## config.mk

```make
export PLATFORM = ihp-sg13g2
export DESIGN_NAME = physical_free_list_flat
export DESIGN_NICKNAME = d
export VERILOG_FILES = /design/src/rtl/physical_free_list_pkg.sv /design/src/rtl/physical_free_list_if.sv /design/src/rtl/physical_free_list_prefix.sv /design/src/rtl/physical_free_list.sv /design/src/flat_wrapper.sv
export SDC_FILE = /design/constraint.sdc
export NUM_CORES = 2
export LEC_CHECK = 0
export BUFFER_PORTS_ARGS = -buffer_cell sg13g2_buf_2
export CAP_MARGIN = 25
export CORE_AREA = 18 18 360 363
export DETAILED_ROUTE_END_ITERATION = 10
export DIE_AREA = 0 0 378 381
export GPL_TIMING_DRIVEN = 0
export PLACE_DENSITY = 0.78
export SYNTH_ARGS = -nofsm -noshare
export SYNTH_HDL_FRONTEND = slang
export SYNTH_SLANG_ARGS = --single-unit
```

## constraint.sdc

```tcl
create_clock -name clk -period 2.94 [get_ports clk]
set_input_delay 0.294 -clock clk [delete_from_list [all_inputs] [get_ports clk]]
set_output_delay 0.294 -clock clk [all_outputs]
set_load 0.01 [all_outputs]
```

## src/rtl/physical_free_list_pkg.sv

```systemverilog
// Shared rename-stage sizing for the physical register free list.
// Replaces the old `PREG_W/`PHYS_REGS/`ARCH_REGS/`RENAME_WIDTH header macros.
package physical_free_list_pkg;

    localparam int WIDTH     = 3;
    localparam int PHYS_REGS = 64;
    localparam int ARCH_REGS = 15;
    localparam int PREG_W    = $clog2(PHYS_REGS);

    typedef logic [PREG_W-1:0] preg_t;

endpackage

```

## src/rtl/physical_free_list_if.sv

```systemverilog
// Rename allocate port and retire release port of the free list.
interface physical_free_list_if #(
    parameter int WIDTH  = physical_free_list_pkg::WIDTH,
    parameter int PREG_W = physical_free_list_pkg::PREG_W
);

    logic [WIDTH-1:0]        alloc_req_i;
    logic                    alloc_ready_o;
    logic [WIDTH*PREG_W-1:0] alloc_preg_o;
    logic [WIDTH-1:0]        rel_valid_i;
    logic [WIDTH*PREG_W-1:0] rel_preg_i;
    logic [PREG_W:0]         free_count_o;
    logic                    overflow_o;

    modport master (
        output alloc_req_i, rel_valid_i, rel_preg_i,
        input  alloc_ready_o, alloc_preg_o, free_count_o, overflow_o
    );

    modport slave (
        input  alloc_req_i, rel_valid_i, rel_preg_i,
        output alloc_ready_o, alloc_preg_o, free_count_o, overflow_o
    );

endinterface

```

## src/rtl/physical_free_list_prefix.sv

```systemverilog
// Exclusive prefix popcount of a request vector plus its total, used to
// compact per-slot FIFO offsets.
module physical_free_list_prefix #(
    parameter int WIDTH = 3,
    parameter int CNT_W = 2
) (
    input  logic [WIDTH-1:0]            vec_i,
    output logic [WIDTH-1:0][CNT_W-1:0] excl_o,
    output logic [CNT_W-1:0]            total_o
);

    logic [CNT_W-1:0] sum;

    always_comb begin
        sum    = '0;
        excl_o = '0;
        for (int unsigned k = 0; k < WIDTH; k++) begin
            excl_o[k] = sum;
            sum       = sum + CNT_W'(vec_i[k]);
        end
        total_o = sum;
    end

endmodule

```

## src/rtl/physical_free_list.sv

```systemverilog
// Physical register free list: circular FIFO of free tags with a WIDTH-wide
// allocate port (combinational grant) and an independent WIDTH-wide release port.
module physical_free_list #(
    parameter int WIDTH     = physical_free_list_pkg::WIDTH,
    parameter int PHYS_REGS = physical_free_list_pkg::PHYS_REGS,
    parameter int ARCH_REGS = physical_free_list_pkg::ARCH_REGS,
    parameter int PREG_W    = physical_free_list_pkg::PREG_W
) (
    input logic                clk,
    input logic                rst,
    physical_free_list_if.slave fl
);

    import physical_free_list_pkg::*;

    localparam int CNT_W    = $clog2(WIDTH + 1);
    localparam int CW       = PREG_W + 1;
    localparam int SW       = PREG_W + 2;
    localparam int RST_FREE = PHYS_REGS - ARCH_REGS;

    logic [PREG_W-1:0] entry_q [PHYS_REGS];
    logic [PREG_W-1:0] entry_d [PHYS_REGS];
    logic [PREG_W-1:0] head_q, head_d;
    logic [PREG_W-1:0] tail_q, tail_d;
    logic [CW-1:0]     count_q, count_d;
    logic              overflow_q, overflow_d;

    logic [WIDTH-1:0][CNT_W-1:0] alloc_pre, rel_pre;
    logic [CNT_W-1:0]            alloc_n, rel_n;
    logic                        alloc_ready, alloc_fire, rel_drop;
    logic [SW-1:0]               count_after;

    physical_free_list_prefix #(.WIDTH(WIDTH), .CNT_W(CNT_W)) u_alloc_prefix (
        .vec_i   (fl.alloc_req_i),
        .excl_o  (alloc_pre),
        .total_o (alloc_n)
    );

    physical_free_list_prefix #(.WIDTH(WIDTH), .CNT_W(CNT_W)) u_rel_prefix (
        .vec_i   (fl.rel_valid_i),
        .excl_o  (rel_pre),
        .total_o (rel_n)
    );

    // Grant uses start-of-cycle state only, so released tags are never bypassed.
    always_comb begin
        alloc_ready     = !rst && (count_q >= CW'(alloc_n));
        alloc_fire      = alloc_ready && (|fl.alloc_req_i);
        fl.alloc_preg_o = '0;
        for (int unsigned k = 0; k < WIDTH; k++) begin
            if (!rst && fl.alloc_req_i[k]) begin
                fl.alloc_preg_o[k*PREG_W +: PREG_W] = entry_q[head_q + PREG_W'(alloc_pre[k])];
            end
        end
    end

    always_comb begin
        count_after = SW'(count_q) - (alloc_fire ? SW'(alloc_n) : '0) + SW'(rel_n);
        rel_drop    = count_after > SW'(PHYS_REGS);
        head_d      = alloc_fire ? head_q + PREG_W'(alloc_n) : head_q;
        entry_d     = entry_q;
        tail_d      = tail_q;
        count_d     = CW'(count_after);
        overflow_d  = overflow_q;
        // An over-full release is dropped as a whole; the allocate still pops.
        if (rel_drop) begin
            count_d    = CW'(count_after - SW'(rel_n));
            overflow_d = 1'b1;
        end else begin
            tail_d = tail_q + PREG_W'(rel_n);
            for (int unsigned k = 0; k < WIDTH; k++) begin
                if (fl.rel_valid_i[k]) begin
                    entry_d[tail_q + PREG_W'(rel_pre[k])] = fl.rel_preg_i[k*PREG_W +: PREG_W];
                end
            end
        end
    end

    always_ff @(posedge clk) begin
        if (rst) begin
            for (int unsigned i = 0; i < PHYS_REGS; i++) begin
                entry_q[i] <= (i < RST_FREE) ? PREG_W'(i + ARCH_REGS) : '0;
            end
            head_q     <= '0;
            tail_q     <= PREG_W'(RST_FREE);
            count_q    <= CW'(RST_FREE);
            overflow_q <= 1'b0;
        end else begin
            entry_q    <= entry_d;
            head_q     <= head_d;
            tail_q     <= tail_d;
            count_q    <= count_d;
            overflow_q <= overflow_d;
        end
    end

    assign fl.alloc_ready_o = alloc_ready;
    assign fl.free_count_o  = count_q;
    assign fl.overflow_o    = overflow_q;

endmodule
```

## src/flat_wrapper.sv

```systemverilog
// flat-port wrapper written by rule: the top's interface ports become plain ports
module physical_free_list_flat import physical_free_list_pkg::*;
#(
    parameter int WIDTH     = physical_free_list_pkg::WIDTH,
    parameter int PHYS_REGS = physical_free_list_pkg::PHYS_REGS,
    parameter int ARCH_REGS = physical_free_list_pkg::ARCH_REGS,
    parameter int PREG_W    = physical_free_list_pkg::PREG_W
)
  (clk, rst, fl_alloc_req_i, fl_rel_valid_i, fl_rel_preg_i, fl_alloc_ready_o, fl_alloc_preg_o, fl_free_count_o, fl_overflow_o);
  physical_free_list_if #(.WIDTH(WIDTH), .PREG_W(PREG_W)) fl_i ();
  input logic clk;
  input logic rst;
  input wire logic [$bits(fl_i.alloc_req_i)-1:0] fl_alloc_req_i;
  input wire logic [$bits(fl_i.rel_valid_i)-1:0] fl_rel_valid_i;
  input wire logic [$bits(fl_i.rel_preg_i)-1:0] fl_rel_preg_i;
  output wire logic [$bits(fl_i.alloc_ready_o)-1:0] fl_alloc_ready_o;
  output wire logic [$bits(fl_i.alloc_preg_o)-1:0] fl_alloc_preg_o;
  output wire logic [$bits(fl_i.free_count_o)-1:0] fl_free_count_o;
  output wire logic [$bits(fl_i.overflow_o)-1:0] fl_overflow_o;
  assign fl_i.alloc_req_i = fl_alloc_req_i;
  assign fl_i.rel_valid_i = fl_rel_valid_i;
  assign fl_i.rel_preg_i = fl_rel_preg_i;
  assign fl_alloc_ready_o = fl_i.alloc_ready_o;
  assign fl_alloc_preg_o = fl_i.alloc_preg_o;
  assign fl_free_count_o = fl_i.free_count_o;
  assign fl_overflow_o = fl_i.overflow_o;
  physical_free_list #(.WIDTH(WIDTH), .PHYS_REGS(PHYS_REGS), .ARCH_REGS(ARCH_REGS), .PREG_W(PREG_W)) u_core (.clk(clk), .rst(rst), .fl(fl_i));
endmodule
```

==> summary.txt <==
Synth
  • Number of synthesized register bits: 404
  • Post-Syn Area: 0.0660 mm2
  • Avg Cell Area, Syn: 16.0 um2
  • Top-area cell type share of the netlist area: 0.300
  • Top-count cell post-synth: nor2_1
  • Cell variety after synth: 36
  • Post-synth top area cell: dfrbpq_1
  • Main synth FF type: dfrbpq_1
  • Top cells by area, synth: dfrbpq_1 (30%), mux4_1 (20%), and3_1 (6.8%), a22oi_1 (6.6%), nor2_1 (6.5%)
  • Commonest cells in the netlist: nor2_1 (595), buf_1 (529), nand2_1 (460), dfrbpq_1 (404), a22oi_1 (400)
  • Warnings, synthesis: 1
  • Register area share after synthesis: 0.300
  • Mapped Cells: 4117

Routing
  • Metal2 wire length: 87800 um
  • Post-DR vias/cell: 8.28
  • Top sig layer: Metal5
  • DRT Pass-1 Iters: 8
  • Number of DRC markers in iteration 0: 6305
  • DRC Markers: 0
  • Metal3 wire length: 110000 um
  • WL per Instance: 52.5 um
  • Vias post-DR: 41700
  • Metal4 WL: 53600 um
  • Total wire length: 264000 um
  • Post-route ant nets: 0

Global route
  • Number of global-route vias before repair: 36800
  • All-Layer GR Usage: 0.230
  • Global-route wire length before repair: 351000 um
  • Initial antenna violation count: 1
  • Largest net degree at the start of global routing: 9
  • Remaining Overflow, GRT: 0

Flow run
  • Maxcap violations: 0

Final layout
  • Nets: 5056
  • Cell area after layout: 0.0766 mm2
  • P&R area growth vs syn: 16.0%
  • Filler instances: 5755
  • Share of cells above drive strength 1: 0.128
  • Final Non-Filler Cells: 5034
  • Diode count: 0

Floorplanning
  • Num ports: 53
  • Die height: 381 um
  • Die Area: 0.144 mm2
  • Number of cell rows: 91
  • Initial core utilization: 0.561
  • Tap Count: 0
  • Core area: 0.118 mm2
  • Die width: 378 um

Setup path
  • Critical Path RT: 2.65 ns
  • Worst r2r path cells: 18
  • End point of the critical path: fl_alloc_preg_o[15]
  • CP Launch Type: input pin
  • Worst Setup SP: fl_alloc_req_i[0]
  • Crit Path Category: in2out
  • Reg-to-reg endpoint: u_core.entry_q[382]$_SDFFE_PP0P_
  • Crit Path Max Fanout: 8
  • Reg2reg setup slack: 0.03 ns
  • WP data arrival: 2.78 ns
  • R2R Path Start: u_core.tail_q[5]$_SDFFE_PP1P_
  • Crit end category: output port

Placement
  • Placed insts: 4892
  • Post-DP HPWL: 206000 um
  • Area after DPL: 0.0716 mm2
  • Routability-driven placement congestion ratio: 0.756
  • Number of port buffers: 30

Power and ir drop
  • Power Density: 274 mW/mm2
  • Worst vdd ir: 10.3 mV
  • Leakage: 3.04 uW
  • Total power draw: 21000 uW

CTS
  • Worst-path clk slew: 0.03 ns
  • CTS tree: done
  • Root Driver: buf_16
  • CTS Buf Count: 60
  • H-tree depth: 3
  • Skew-Pair Late Insertion Delay: 0.32 ns
  • CTS Buffer Depth: 3
  • Clock Sinks: 404

Run status
  • Failing checks: setup timing
  • Status: complete, but fails checks

Timing
  • Final hold vios: 0
  • Fin worst setup slack: -0.131 ns
  • Worst-Margin Slew: 0.750 ns
  • Slew Viols, Final: 0
  • Min cycle time layout: 3.07 ns
  • Period utilization: 1.04
  • Max-fanout violation count: 0
  • Max Freq: 326 MHz
  • Setup_tns: -0.309 ns
  • Setup Viol. Count Final: 6
  • Worst hold margin: 0.303 ns
  • Slew margin rel.: 0.701
  • Clk_skew: 0.0164 ns

Worst hold path
  • Hold Path Class: reg2reg
worst max-delay path, cell delays in order:
cell,delay (ns)
buf_2,0.11
buf_8,0.11
buf_4,0.12
o21ai_1,0.18
nand2_1,0.14
xnor2_1,0.10
buf_4,0.17
buf_2,0.13
buf_4,0.15
buf_1,0.16
buf_8,0.13
mux4_1,0.19
mux4_1,0.28
mux4_1,0.20
nor2b_2,0.17
buf_2,0.14
timing repair:
| action | 4_1_cts | 5_1_grt |
|---|---|---|
| hold buffers | 0 | 0 |
| setup buffers | 49 | 56 |
| pin swaps | 9 | 38 |
| endpoints found under the hold margin | 0 | 0 |
| gates resized for setup | 238 | 117 |
| setup endpoints to repair | 387 | 367 |
layout make-up:
type,count,area (um2),share of cell area
Buffer,624,5970,0.0780
Clock buffer,65,2950,0.0385
Clock inverter,1,10.9,0.000142
Inverter,32,181,0.00237
Multi-Input combinational cell,3047,40200,0.525
Sequential cell,404,19800,0.259
Tie cell,404,2930,0.0383
Timing Repair Buffer,457,4560,0.0595
through the flow:
step,setup WS (ns),utilization
finish,-0.131,0.651
global route,-0.123,0.651
CTS,-0.0950,0.645
detailed placement,-1.45,0.609
global placement,-0.463,0.588
floorplan,0.317,-
flip-flops by register name (all words and copies together) (netlist names):
name / flops
u_core.tail_q: 6
u_core.fl.free_count_o: 7
u_core.head_q: 6
u_core.fl.overflow_o: 1
u_core.entry_q: 384
placed cells by master, fill, tap and decap left out, types with 5 or more instances in the layout:
cell type / synthesis / routed
buf_4: 10 / 61
buf_8: 64 / 104
nor4_1: 5 / 5
tiehi: 1 / 404
inv_1: 32 / 28
buf_2: 25 / 130
a21oi_1: 63 / 60
xnor2_1: 25 / 25
nand3b_1: 5 / 5
nand2b_1: 55 / 53
a221oi_1: 10 / 10
dfrbpq_1: 404 / 401
nor2b_2: 0 / 12
a21oi_2: 6 / 9
o21ai_1: 221 / 221
nor2b_1: 28 / 16
nand3_1: 48 / 48
xor2_1: 15 / 15
buf_16: 5 / 73
a21o_1: 12 / 11
nor3_2: 173 / 174
nand2_1: 460 / 457
and2_1: 16 / 15
buf_1: 529 / 778
mux4_1: 354 / 354
or2_1: 10 / 10
mux2_1: 29 / 29
nor2_1: 595 / 591
and3_1: 352 / 352
a22oi_1: 400 / 400
nor3_1: 97 / 96
nor2_2: 58 / 62
nand4_1: 5 / 5
cell families after synthesis:
logic type             after synthesis  share of synthesized area
AO/OA/AOI/OAI                      712                      0.111
buffers and inverters              665                     0.0928
multiplexers                       383                      0.212
XOR/XNOR                            40                    0.00880
flip-flops                         404                      0.300
other                                1                   0.000110
AND/OR/NAND/NOR                   1912                      0.275
power breakdown:
part,switching [uW],internal [uW]
clock network,1870,3220
registers,262,7480
logic,4170,3990
total,6310,14700
routing by layer:
layer,GRT usage,vias up
Metal1,-,16900
Metal2,0.455,18900
Metal4,0.0973,962
Metal3,0.359,4844
Metal5,0.0235,-
worst min path at each step:
stage / start / to / slack, ns / cells past startpoint
CTS: u_core.fl.overflow_o$_SDFFE_PP0N_ / u_core.fl.overflow_o$_SDFFE_PP0N_ / 0.31 / 2
finish: u_core.fl.overflow_o$_SDFFE_PP0N_ / u_core.fl.overflow_o$_SDFFE_PP0N_ / 0.30 / 2
global placement: u_core.fl.overflow_o$_SDFFE_PP0N_ / u_core.fl.overflow_o$_SDFFE_PP0N_ / 0.29 / 2
global route: u_core.fl.overflow_o$_SDFFE_PP0N_ / u_core.fl.overflow_o$_SDFFE_PP0N_ / 0.32 / 2
detailed placement: u_core.fl.overflow_o$_SDFFE_PP0N_ / u_core.fl.overflow_o$_SDFFE_PP0N_ / 0.29 / 2
floorplan: u_core.fl.overflow_o$_SDFFE_PP0N_ / u_core.fl.overflow_o$_SDFFE_PP0N_ / 0.30 / 2
(Power assumes the default switching activity.)
